$ cat src/rtl/regfile_ext_if.sv
// Register-access bus for regfile_ext.
//   master : system controller side (drives WrEn/RdEn/ADDR/WR_DATA/WR_MASK)
//   slave  : register file side (drives REG_EXP/EXP_UPD/RD_DATA/RD_DATA_VLD/ERR)
interface regfile_ext_if #(
  parameter int DATA_WD = 8,
  parameter int ADDR_WD = 4,
  parameter int NUM_EXP = 4
);
  logic                       WrEn;
  logic                       RdEn;
  logic [ADDR_WD-1:0]         ADDR;
  logic [DATA_WD-1:0]         WR_DATA;
  logic [DATA_WD-1:0]         WR_MASK;
  logic [NUM_EXP*DATA_WD-1:0] REG_EXP;
  logic [NUM_EXP-1:0]         EXP_UPD;
  logic [DATA_WD-1:0]         RD_DATA;
  logic                       RD_DATA_VLD;
  logic                       ERR;

  modport master (
    output WrEn, RdEn, ADDR, WR_DATA, WR_MASK,
    input  REG_EXP, EXP_UPD, RD_DATA, RD_DATA_VLD, ERR
  );

  modport slave (
    input  WrEn, RdEn, ADDR, WR_DATA, WR_MASK,
    output REG_EXP, EXP_UPD, RD_DATA, RD_DATA_VLD, ERR
  );
endinterface

$ cat src/rtl/regfile_ext.sv
// Parametrised configuration register file.
//   CLK, RST : clock (rising edge), asynchronous active-high reset
//   bus      : regfile_ext_if.slave
//     WrEn/RdEn/ADDR/WR_DATA/WR_MASK : bit-masked write and 1-cycle-latency read
//     REG_EXP  : live contents of registers 0..NUM_EXP-1
//     EXP_UPD  : 1-cycle pulse per exported register whose value changed
//     RD_DATA/RD_DATA_VLD : read result and its valid pulse
//     ERR      : 1-cycle pulse on illegal address or write to a read-only register
module regfile_ext #(
  parameter int DATA_WD = 8,
  parameter int DEPTH   = 16,
  parameter int ADDR_WD = 4,
  parameter int NUM_EXP = 4,
  parameter logic [DEPTH*DATA_WD-1:0] RST_VAL =
    ((DEPTH*DATA_WD)'(8'h20) << (3*DATA_WD)) |
    ((DEPTH*DATA_WD)'(8'h81) << (2*DATA_WD)),
  parameter logic [DEPTH-1:0] RO_MASK = '0
) (
  input logic           CLK,
  input logic           RST,
  regfile_ext_if.slave  bus
);

  logic [DEPTH-1:0][DATA_WD-1:0] regs;
  logic [DEPTH-1:0]              wr_sel;
  logic [DATA_WD-1:0]            rd_word;
  logic [DATA_WD-1:0]            wr_word;
  logic                          ro_hit;
  logic                          addr_ok;
  logic                          wr_chg;

  logic [DATA_WD-1:0]            rd_data;
  logic                          rd_vld;
  logic                          err;
  logic [NUM_EXP-1:0]            upd;

  // Widened by one bit so DEPTH == 2**ADDR_WD still compares correctly.
  assign addr_ok = {1'b0, bus.ADDR} < (ADDR_WD+1)'(DEPTH);

  // Address decode by scan rather than indexing, so an out-of-range ADDR
  // simply yields zero data and no read-only hit.
  always_comb begin
    rd_word = '0;
    ro_hit  = 1'b0;
    for (int i = 0; i < DEPTH; i++) begin
      if (bus.ADDR == ADDR_WD'(i)) begin
        rd_word = regs[i];
        ro_hit  = RO_MASK[i];
      end
    end
  end

  assign wr_word = (rd_word & ~bus.WR_MASK) | (bus.WR_DATA & bus.WR_MASK);
  assign wr_chg  = wr_word != rd_word;

  for (genvar g = 0; g < DEPTH; g++) begin : g_sel
    assign wr_sel[g] = bus.WrEn && !RO_MASK[g] && (bus.ADDR == ADDR_WD'(g));
  end

  always_ff @(posedge CLK or posedge RST) begin
    if (RST) begin
      regs <= RST_VAL;
    end else begin
      for (int i = 0; i < DEPTH; i++)
        if (wr_sel[i]) regs[i] <= wr_word;
    end
  end

  // rd_word is sampled before the write lands, giving read-before-write
  // on a simultaneous access to the same address.
  always_ff @(posedge CLK or posedge RST) begin
    if (RST) begin
      rd_data <= '0;
      rd_vld  <= 1'b0;
      err     <= 1'b0;
      upd     <= '0;
    end else begin
      rd_vld <= bus.RdEn;
      if (bus.RdEn) rd_data <= rd_word;
      err <= (bus.WrEn && (!addr_ok || ro_hit)) || (bus.RdEn && !addr_ok);
      upd <= wr_chg ? wr_sel[NUM_EXP-1:0] : '0;
    end
  end

  assign bus.REG_EXP     = regs[NUM_EXP-1:0];
  assign bus.EXP_UPD     = upd;
  assign bus.RD_DATA     = rd_data;
  assign bus.RD_DATA_VLD = rd_vld;
  assign bus.ERR         = err;

endmodule

$ cat src/flat_wrapper.sv
// flat-port wrapper written by rule: the top's interface ports become plain ports
module regfile_ext_flat 
#(
  parameter int DATA_WD = 8,
  parameter int DEPTH   = 16,
  parameter int ADDR_WD = 4,
  parameter int NUM_EXP = 4,
  parameter logic [DEPTH*DATA_WD-1:0] RST_VAL =
    ((DEPTH*DATA_WD)'(8'h20) << (3*DATA_WD)) |
    ((DEPTH*DATA_WD)'(8'h81) << (2*DATA_WD)),
  parameter logic [DEPTH-1:0] RO_MASK = '0
)
  (CLK, RST, bus_WrEn, bus_RdEn, bus_ADDR, bus_WR_DATA, bus_WR_MASK, bus_REG_EXP, bus_EXP_UPD, bus_RD_DATA, bus_RD_DATA_VLD, bus_ERR);
  regfile_ext_if #(.DATA_WD(DATA_WD), .ADDR_WD(ADDR_WD), .NUM_EXP(NUM_EXP)) bus_i ();
  input logic CLK;
  input logic RST;
  input wire logic [$bits(bus_i.WrEn)-1:0] bus_WrEn;
  input wire logic [$bits(bus_i.RdEn)-1:0] bus_RdEn;
  input wire logic [$bits(bus_i.ADDR)-1:0] bus_ADDR;
  input wire logic [$bits(bus_i.WR_DATA)-1:0] bus_WR_DATA;
  input wire logic [$bits(bus_i.WR_MASK)-1:0] bus_WR_MASK;
  output wire logic [$bits(bus_i.REG_EXP)-1:0] bus_REG_EXP;
  output wire logic [$bits(bus_i.EXP_UPD)-1:0] bus_EXP_UPD;
  output wire logic [$bits(bus_i.RD_DATA)-1:0] bus_RD_DATA;
  output wire logic [$bits(bus_i.RD_DATA_VLD)-1:0] bus_RD_DATA_VLD;
  output wire logic [$bits(bus_i.ERR)-1:0] bus_ERR;
  assign bus_i.WrEn = bus_WrEn;
  assign bus_i.RdEn = bus_RdEn;
  assign bus_i.ADDR = bus_ADDR;
  assign bus_i.WR_DATA = bus_WR_DATA;
  assign bus_i.WR_MASK = bus_WR_MASK;
  assign bus_REG_EXP = bus_i.REG_EXP;
  assign bus_EXP_UPD = bus_i.EXP_UPD;
  assign bus_RD_DATA = bus_i.RD_DATA;
  assign bus_RD_DATA_VLD = bus_i.RD_DATA_VLD;
  assign bus_ERR = bus_i.ERR;
  regfile_ext #(.DATA_WD(DATA_WD), .DEPTH(DEPTH), .ADDR_WD(ADDR_WD), .NUM_EXP(NUM_EXP), .RST_VAL(RST_VAL), .RO_MASK(RO_MASK)) u_core (.CLK(CLK), .RST(RST), .bus(bus_i));
endmodule
$ cat config.mk
export PLATFORM = ihp-sg13g2
export DESIGN_NAME = regfile_ext_flat
export DESIGN_NICKNAME = d
export VERILOG_FILES = /design/src/rtl/regfile_ext_if.sv /design/src/rtl/regfile_ext.sv /design/src/flat_wrapper.sv
export SDC_FILE = /design/constraint.sdc
export NUM_CORES = 1
export LEC_CHECK = 0
export BUFFER_PORTS_ARGS = -buffer_cell sg13g2_buf_4
export CAP_MARGIN = 20
export CORE_MARGIN = 20
export CORE_UTILIZATION = 64
export CTS_CLUSTER_DIAMETER = 100
export DETAILED_ROUTE_END_ITERATION = 6
export MAX_ROUTING_LAYER = Metal4
export PLACE_DENSITY = 0.95
export SLEW_MARGIN = 0
export SYNTH_ARGS = -nofsm -noshare
export SYNTH_HDL_FRONTEND = slang
export SYNTH_SLANG_ARGS = --single-unit
$ cat constraint.sdc
create_clock -name CLK -period 8.9 [get_ports CLK]
set_input_delay 1.78 -clock CLK [delete_from_list [all_inputs] [get_ports CLK]]
set_output_delay 1.78 -clock CLK [all_outputs]
set_load 0.03 [all_outputs]
Word-level counts from Yosys, hierarchy flattened --
Cells that the tools add are included.
Operators by class: equal/unequal tests 16, muxes and demuxes 17, bitwise logic cells 4, reductions and logical operators 17
Operator list (count):
- $mux W8 | 16
- $eq A4 B4 Y1 const B | 8
- $and A8 B8 Y8 | 2
- $eq A4 B3 Y1 const B | 4
- $logic_and A1 B1 Y1 | 16
- $eq A4 B2 Y1 const B | 2
- $ne A8 B8 Y1 | 1
- $not A8 Y8 | 1
- $or A8 B8 Y8 | 1
- $eq A4 B1 Y1 const B | 1
- $logic_not A4 Y1 | 1
- $mux W4 | 1
Storage, ports and cells: bits in registers 141, input port bits 24

Logic depth before layout (Yosys ltp) --
Gate-level depths: netlist of the first run.
depth after elaboration 21, depth in mapped cells 12

Worst setup path before layout of the first run --
OpenSTA, ideal clock, no wires.
path type input port to flip-flop, from in bus_ADDR[3], to reg u_core.regs[106] (netlist bit), library setup time 0.122 ns, arrival time 2.950 ns, data required time 8.778 ns, path slack 5.828 ns, cell stages on the path 12, buffers on the path 4, cells stage by stage buf_8 and2_1 buf_2 a221oi_1 a21o_1 nand4_1 a221oi_1 nand2b_1 and2_1 buf_4 buf_4 mux2_1
Between the ends: cells in the longest elaborated chain, start to end 19, elaborated cells on any way between the ends 35
RTL lines:
- start: declaration | RTL line flat_wrapper.sv:19 | input wire logic [$bits(bus_i.ADDR)-1:0] bus_ADDR;
- $logic_not A4 Y1 | RTL line regfile_ext.sv:46 | if (bus.ADDR == ADDR_WD'(i)) begin
- $mux W8 (16 in series) | RTL line regfile_ext.sv:46
- $and A8 B8 Y8 | RTL line regfile_ext.sv:53 | assign wr_word = (rd_word & ~bus.WR_MASK) | (bus.WR_DATA & bus.WR_MASK);
- $or A8 B8 Y8 | RTL line regfile_ext.sv:53
- end signal: indexed assignment | RTL line regfile_ext.sv:65 | if (wr_sel[i]) regs[i] <= wr_word;
- end: declaration | RTL line regfile_ext.sv:24 | logic [DEPTH-1:0][DATA_WD-1:0] regs;
Parallel ways exist; a longest one is shown, timed or not. A chain may end at the register's enable or synchronous reset.

Final worst setup path of the first run --
from in bus_ADDR[1], to reg u_core.regs[101] (netlist bit)
Same word-level chain as after synthesis.

==> flow_summary.ini, run 1 <==
[cts]
clock-sinks = 141
h-tree-depth = 5
clkSlewWorstSetupHoldPaths_ns = 0.03
clock_path_buffers = 3
cts-root-buf = buf_8
hold_buffers = 0
cts_resized = 0
postCtsSetupBuffers = 0
cts_tree = done
cts_made_buffers = 49
insertion_delay_ns = 0.37

[worst_setup_path]
crit_start = bus_ADDR[1]
path_cells = buf_4, buf_1, buf_1, buf_1, nor2b_1, a22oi_1, a21oi_1, and2_1, nor4_1, nand2b_1, and2_1, buf_1, mux2_1
endpoint_kind = register
cp_max_fo = 8
r2r_end = u_core.bus.REG_EXP[18]
slowest_delay_ns = 0.37
required_ns = 9.15
reg2reg_slack_ns = 6.96
crit_arrival_ns = 4.19
r2r_cells = 9
endpoint = u_core.regs[101]
cp-start-kind = input port
slowest_stage = nor4_1
path_class = input port to register
cp_common_cell = buf_1
worst_r2r_startpoint = u_core.regs[50]

[logic_synthesis]
synth_top_area_cell = dfrbpq_1
synth_area_per_cell_um2 = 20.93
synth_seq_cells = 141
yosys_warnings = 1
yosys-top-cells-area = dfrbpq_1 53%, mux2_1 22%, buf_1 3.0%
yosysTopAreaCellShare_pct = 53.14
synth_common_cells = 156 x mux2_1, 141 x dfrbpq_1, 54 x buf_1
synthCells = 621
synth_cell_type_count = 35
synthFlopType = dfrbpq_1
synth.most_common_cell = mux2_1
yosysSeqAreaShare_pct = 53.14
syn-cell-area_um2 = 13000
syn_nets = 645

[die]
num_tap_cells = 0
core_area_um2 = 19330
die_area_um2 = 33310
die_h_um = 182.5
ioPinCount = 70
fp-row-count = 36
initial_core_util_pct = 67.24
die_w_um = 182.5

[routing]
drtIter0Drc = 757
wl_mm = 34.87
drc_errors = 0
viasPerCell = 8.517
route.detailed.wl_per_inst_um = 47.44
via_count = 6260
drtPass1Iterations = 5
wl_metal2_mm = 15.62
dr_wl_metal3_mm = 13.95
metal4_length_mm = 5.302
ant_nets = 0

[grt]
antenna_found_initial = 0
grt_overflow_total = 0
grt_usage_pct = 19.34
first_global_vias = 6052
grt_pass1_wl_mm = 50.80
grt_max_degree = 17

[worst_hold_path]
min_path_type = register to register

[layout]
finish.utilization_pct = 78.49
finalNetCount = 748
drive_gt1_share_pct = 17.55
diodes = 0
areaGrowthSynthToFinish_pct = 16.73

[power]
vdd.ir_drop.worst_mv = 2.324
powerDensity_nw_per_um2 = 154.6
total_power_mw = 2.346
p_leak_nw = 430.9

[timing]
worstMarginPinSlew_ns = 1.138
fmax_ghz = 0.2535
max-slew-margin-rel_pct = 54.61
fin_crit_sh_pct = 44.32
finClkSkew_ns = 0.01298
slew_viol_final = 0
fin_crit_ns = 3.945
rsz0062_at_grt = false
drv_fanout = 1
hold_viol = 0
fin_setup_tns_ns = 0
setup_viol = 0

[run]
drv_cap = 0

[place]
place_congestion = 0.7148
dp_hpwl_mm = 20.37
io_buffers = 68

[outcome]
outcome = finished with violations
failed_checks = fanout limit
[final cells by class]
type | count | area, um2
tie | 1 | 7.258
clock buffer | 49 | 1504
sequential | 141 | 6907
timing repair buffer | 136 | 1481
multi-input combinational | 382 | 5135
clock inverter | 13 | 70.76
fill | 526 | 4159
inverter | 13 | 70.76
[power breakdown]
part / internal (mW) / switching [mW] / total [mW]
registers: 1.09 / 0.0901 / 1.18
logic: 0.182 / 0.195 / 0.377
clock network: 0.537 / 0.253 / 0.790
total: 1.81 / 0.538 / 2.35
[cells by family (layout without fill, tap and decap cells)]
group | count (synthesis) | after routing | share of synthesized area, %
muxes | 159 | 159 | 22.65
buffers and inverters | 97 | 211 | 7.314
DFF | 141 | 141 | 53.14
other | 1 | 1 | 0.05583
AOI/OAI and AO/OA | 68 | 68 | 5.618
xor gates and xnor gates | 4 | 4 | 0.4466
and+or+nand+nor | 151 | 151 | 10.78
[state kept, by name, indices dropped and copies added (netlist names)]
name	count
u_core.bus.EXP_UPD	4
u_core.bus.RD_DATA	8
u_core.regs	96
u_core.bus.RD_DATA_VLD	1
u_core.bus.REG_EXP	32
[worst min path at each step]
stage	from	to	slack [ns]	depth (start not counted)
2_1_floorplan	u_core.bus.REG_EXP[23]	u_core.bus.REG_EXP[23]	0.26	2
3_3_place_gp	u_core.bus.REG_EXP[29]	u_core.bus.REG_EXP[29]	0.27	2
3_5_place_dp	u_core.bus.REG_EXP[23]	u_core.bus.REG_EXP[23]	0.28	2
4_1_cts	u_core.regs[44]	u_core.regs[44]	0.31	2
5_1_grt	u_core.regs[66]	u_core.regs[66]	0.33	1
6_report	u_core.regs[44]	u_core.regs[44]	0.31	2
[metal layers]
metal,global-route usage [%],up-vias,share of wire [%]
Metal4,3.198,0,15
Metal2,35.90,3039,45
Metal3,19.03,733,40
Metal5,-,-,0
Metal1,-,2488,-
[worst max-delay path: cells and delay by family]
| family | cells | cell delay, ns |
|---|---|---|
| multiplexers | 1 | 0.16 |
| buffers and inverters | 5 | 0.89 |
| AND/OR/NAND/NOR | 5 | 1.03 |
| AO/OA/AOI/OAI | 2 | 0.31 |
[stage by stage]
stage | hold slack (ns) | cells | worst slack (ns) | area (um2)
global placement | 0.2744 | 673 | 4.990 | 13600
floorplan | 0.2625 | 621 | 4.506 | 13000
finish | 0.3115 | 735 | 4.955 | 15180
global route | 0.3261 | 735 | 4.961 | 15180
CTS | 0.3096 | 735 | 5.157 | 15180
detailed placement | 0.2810 | 673 | 4.890 | 13600
[placed cells by master (no fill, tap or decap), types with 3 or more instances in the layout]
cell	Yosys	layout
a21oi_1	18	18
buf_16	3	16
nand2b_1	8	8
nor4_2	3	3
nor3_1	6	6
nand4_1	5	5
inv_1	13	26
nand3_1	22	22
xor2_1	3	3
mux4_1	3	3
nor2b_1	19	19
buf_8	4	33
mux2_1	156	156
buf_4	9	68
nand2_1	20	20
o21ai_1	12	12
a21o_1	3	3
buf_1	54	68
a22oi_1	24	24
a221oi_1	8	8
nor2_2	4	4
nor2_1	26	26
nand3b_1	9	9
a21oi_2	3	3
dfrbpq_1	141	141
and2_1	21	21
(Power assumes the default switching activity.)
==> run 2, diff against run 1 <==
- CORE_UTILIZATION: 64 -> 53
- PLACE_DENSITY: 0.95 -> 0.86
- clock period: 8.9 -> 3.55 ns (I/O delays scaled with it)
==> flow_summary.ini, run 2 (synthesis gave the netlist of run 1 again) <==
[layout]
stdcell_count = 743
top_register = u_core.regs
ff_latch_area_um2 = 6907
drive_gt1_share_pct = 17.36
largest_reg_flops = 96
final_cell_mix = 156 x mux2_1, 141 x dfrbpq_1, 76 x buf_1
finalNetCount = 756
diodes = 0
fillers = 991
final_common_cell = mux2_1
areaGrowthSynthToFinish_pct = 17.18
multi_input_area_um2 = 5135

[place]
place_congestion = 0.6882
dp_hpwl_mm = 20.26
io_buffers = 68
placed_cells = 681

[timing]
rsz0062_at_grt = false
setup_viol = 0
finClkSkew_ns = 0.01181
fin_crit_ns = 2.504
fin_setup_tns_ns = 0
drv_fanout = 1
fmax_ghz = 0.3994
max-slew-margin-rel_pct = 68.52
fin_crit_sh_pct = 70.53
slew_viol_final = 0
worstMarginPinSlew_ns = 0.7892
hold_viol = 0

[routing]
wl_mm = 29.83
wl_metal2_mm = 14.48
ant_nets = 0
top_layer_used = Metal4
via_count = 5517
metal4_length_mm = 2.322
route.detailed.wl_per_inst_um = 40.14
drtPass1Iterations = 7
drtIter0Drc = 560
viasPerCell = 7.425
dr_wl_metal3_mm = 13.02
drc_errors = 0

[worst_setup_path]
endpoint = u_core.bus.REG_EXP[18]
required_ns = 3.80
crit_start = bus_ADDR[0]
cp-start-kind = input port
crit_arrival_ns = 2.76
reg2reg_slack_ns = 1.82
r2r_cells = 8
endpoint_kind = register
path_class = input port to register
worst_r2r_startpoint = u_core.bus.REG_EXP[12]
cp_max_fo = 8
r2r_end = u_core.regs[116]

[power]
p_leak_nw = 666.0
power.share.switching_pct = 21.50
powerDensity_nw_per_um2 = 379.0
pwr-share-seq_pct = 51.0
intPower_mw = 4.531
p_clk_share_pct = 33.7
combinationalPowerShare_pct = 15.4
p_switching_mw = 1.241
vdd.ir_drop.worst_mv = 4.435

[grt]
antenna_found_initial = 0
grt_pass1_wl_mm = 44.94
grt_max_degree = 17
grt_usage_pct = 14.26
grt_overflow_total = 0
first_global_vias = 5709

[die]
die_w_um = 196.6
num_tap_cells = 0
initial_core_util_pct = 55.12
fp-row-count = 40
ioPinCount = 70
core_area_um2 = 23590
die_area_um2 = 38660
die_h_um = 196.6

[cts]
cts_made_buffers = 49
cts-root-buf = buf_8
cts_tree = done
clock_path_buffers = 3
clkSlewWorstSetupHoldPaths_ns = 0.03
h-tree-depth = 5
postCtsSetupBuffers = 0
insertion_delay_ns = 0.37
clock-sinks = 141
cts_resized = 0
hold_buffers = 0

[worst_hold_path]
min_path_type = register to register
min_path_cells = 2

[outcome]
failed_checks = fanout limit
outcome = finished with violations

[run]
drv_cap = 0
run 2: worst min path at each step:
stage,slack [ns],startpoint,to
final,0.31,u_core.bus.REG_EXP[23],u_core.bus.REG_EXP[23]
after global routing,0.32,u_core.regs[101],u_core.regs[101]
after CTS,0.31,u_core.regs[44],u_core.regs[44]
after detailed placement,0.29,u_core.bus.REG_EXP[23],u_core.bus.REG_EXP[23]
after global placement,0.28,u_core.bus.REG_EXP[23],u_core.bus.REG_EXP[23]
after floorplan,0.26,u_core.bus.REG_EXP[23],u_core.bus.REG_EXP[23]
run 2: final cells by class:
type / count / share of cell area [%]
Clock inverter: 13 / 0.4645
Tie cell: 1 / 0.04764
Sequential cell: 141 / 45.34
Clock buffer: 49 / 9.874
Inverter: 13 / 0.4645
Timing Repair Buffer: 144 / 10.10
Multi-Input combinational cell: 382 / 33.71
run 2: through the flow:
step	power (mW)	hold WS, ns	util [%]	instance area [um2]	setup slack [ns]
2_1_floorplan	3.503	0.2625	-	13000	0.2262
3_3_place_gp	3.763	0.2754	57.91	13660	0.9116
3_5_place_dp	3.795	0.2858	57.91	13660	0.8340
4_1_cts	5.755	0.3086	64.58	15230	1.142
5_1_grt	5.927	0.3242	64.58	15230	0.9459
6_report	5.773	0.3060	64.58	15230	1.046
run 2: metal layers:
layer   track usage, %  vias up
Metal4           1.041        0
Metal5               -        -
Metal1               -     2515
Metal2           25.47     2658
Metal3           15.81      344
run 2: power groups by stage:
stage          Sequential (mW)  Clock [mW]  Combinational [mW]
2_1_floorplan             2.88           0               0.624
3_3_place_gp              2.92           0               0.843
3_5_place_dp              2.93           0               0.860
4_1_cts                   2.94        1.93               0.887
5_1_grt                   2.97        2.01               0.948
6_report                  2.94        1.94               0.887
run 2: worst max-delay path: stages:
cell,delay (ns)
buf_4,0.08
buf_1,0.14
buf_1,0.24
nor2_2,0.18
a221oi_1,0.19
a21o_1,0.12
nand4_1,0.11
a221oi_1,0.35
nand2b_1,0.12
and2_1,0.17
buf_1,0.18
mux2_1,0.16
==> run 3, diff against run 2 <==
- ABC_AREA: default -> 1
- CORE_UTILIZATION: 53 -> 54
- clock period: 3.55 -> 2.3 ns (I/O delays scaled with it)
==> flow_summary.ini, run 3 <==
[power]
p_leak_nw = 662.0
vdd.ir_drop.worst_mv = 17.26
powerDensity_nw_per_um2 = 528.1
total_power_mw = 8.613

[logic_synthesis]
synth_common_cells = 192 x nor2_1, 161 x nand2_1, 141 x dfrbpq_1
yosys_warnings = 1
syn_nets = 972
synth_cell_type_count = 25
synthFlopType = dfrbpq_1
yosys-top-cells-area = dfrbpq_1 50%, nor2_1 10%, nand2_1 8.4%
yosysSeqAreaShare_pct = 49.58
synthCells = 948
synth.most_common_cell = nor2_1
synth_top_area_cell = dfrbpq_1
yosysTopAreaCellShare_pct = 49.58
synth_seq_cells = 141
syn-cell-area_um2 = 13930
synth_area_per_cell_um2 = 14.70

[timing]
finClkSkew_ns = 0.01813
rsz0062_at_grt = false
worstMarginPinSlew_ns = 0.3682
max-slew-margin-rel_pct = 85.32
fin_setup_tns_ns = 0
drv_fanout = 1
fmax_ghz = 0.5491
setup_viol = 0
fin_crit_ns = 1.821
fin_crit_sh_pct = 79.18
slew_viol_final = 0
hold_viol = 0

[outcome]
failed_checks = fanout limit
outcome = finished with violations

[worst_setup_path]
crit_arrival_ns = 2.04
cp-start-kind = input port
path_class = input port to register
worst_r2r_startpoint = u_core.bus.REG_EXP[5]
r2r_cells = 10
required_ns = 2.52
endpoint_kind = register
cp_max_fo = 8
r2r_end = u_core.bus.REG_EXP[29]
reg2reg_slack_ns = 0.88

[die]
initial_core_util_pct = 56.08
ioPinCount = 70
die_w_um = 200.6
core_area_um2 = 24850
fp-row-count = 41
num_tap_cells = 0
die_area_um2 = 40250
die_h_um = 200.6

[layout]
largest_reg_flops = 96
drive_gt1_share_pct = 22.46
finalNetCount = 1104
multi_input_area_um2 = 5812
top_register = u_core.regs
areaGrowthSynthToFinish_pct = 17.07
final_area_um2 = 16310
ff_latch_area_um2 = 6907
fillers = 1180
final_common_cell = nor2_1
finish.utilization_pct = 65.65
diodes = 0
stdcell_count = 1091
final_cell_mix = 192 x nor2_1, 161 x nand2_1, 141 x dfrbpq_1

[place]
dp_hpwl_mm = 24.49
placed_cells = 1029
place_congestion = 0.6269
io_buffers = 68
postPlaceCellArea_um2 = 14740

[cts]
cts_resized = 0
h-tree-depth = 5
clkSlewWorstSetupHoldPaths_ns = 0.02
cts-root-buf = buf_8
hold_buffers = 0
cts_tree = done
clock_path_buffers = 3
clock-sinks = 141
insertion_delay_ns = 0.38
cts_made_buffers = 49
postCtsSetupBuffers = 0

[grt]
grt_overflow_total = 0
first_global_vias = 6911
grt_usage_pct = 15.08
grt_pass1_wl_mm = 49.29
antenna_found_initial = 0
grt_max_degree = 17

[routing]
top_layer_used = Metal4
wl_metal2_mm = 15.23
via_count = 6964
metal4_length_mm = 1.961
drtIter0Drc = 487
viasPerCell = 6.383
ant_nets = 0
dr_wl_metal3_mm = 14.94
drtPass1Iterations = 5
wl_mm = 32.13
route.detailed.wl_per_inst_um = 29.45
drc_errors = 0

[worst_hold_path]
min_from = bus_RdEn
whs_endpoint = u_core.bus.RD_DATA_VLD
min_path_type = input port to register
min_path_cells = 1

[run]
drv_cap = 0
run 3: cell types whose count changed in the layout (fill, tap and decap cells not counted), sizes merged, moves of 28 or more:
cell | previous run | this run
nand3 | 22 | 50
inv | 26 | 75
a21oi | 21 | 121
mux2 | 156 | 0
nand2 | 20 | 188
nor2 | 30 | 227
run 3: metrics by stage:
stage | setup WS [ns] | hold WS (ns)
final | 0.4788 | 0.2039
after floorplan | 0.4030 | 0.2768
after global placement | 0.2648 | 0.2878
after CTS | 0.5851 | 0.1845
after detailed placement | 0.2199 | 0.2907
after global routing | 0.4166 | 0.1797
run 3: routing by layer:
metal | track usage (%) | vias up
Metal5 | - | -
Metal4 | 0.3444 | 0
Metal3 | 18.00 | 320
Metal2 | 26.07 | 3284
Metal1 | - | 3360
run 3: worst max-delay path by stage:
stage / slack [ns] / cells after the start / to / startpoint
after floorplan: 0.40 / 1 / u_core.bus.EXP_UPD[0] / RST
after global placement: 0.26 / 14 / u_core.regs[115] / bus_ADDR[0]
after detailed placement: 0.22 / 13 / u_core.regs[68] / bus_ADDR[3]
after CTS: 0.59 / 13 / u_core.regs[68] / bus_ADDR[3]
after global routing: 0.42 / 13 / u_core.regs[68] / bus_ADDR[3]
final: 0.48 / 13 / u_core.regs[68] / bus_ADDR[0]
run 3: cell families after synthesis:
family          Yosys count  synth area share [%]
flops                   141                 49.58
compound gates          146                 11.15
other cells               1               0.05209
simple gates            524                 30.56
buf+inv                 136                 8.660
run 3: power by group:
group / switching, mW / internal (mW) / total, mW
clock network: 0.905 / 2.08 / 2.98
registers: 0.288 / 4.05 / 4.34
logic: 0.759 / 0.534 / 1.29
run 3: layout make-up:
| type | count | share of cell area (%) |
|---|---|---|
| Inverter | 62 | 2.258 |
| Clock inverter | 13 | 0.4338 |
| Multi-Input combinational cell | 670 | 35.63 |
| Timing Repair Buffer | 155 | 10.07 |
| Clock buffer | 49 | 9.221 |
| Sequential cell | 141 | 42.35 |
| Tie cell | 1 | 0.04449 |
run 3: worst max-delay path: stages:
cell	delay (ns)
buf_4	0.09
nand2_2	0.15
buf_1	0.19
nor2_2	0.17
nand2_1	0.14
nand2_1	0.12
nor2_1	0.06
nand2_1	0.05
nor2_2	0.07
nand2b_2	0.05
buf_1	0.25
nand3_1	0.16
o21ai_1	0.07
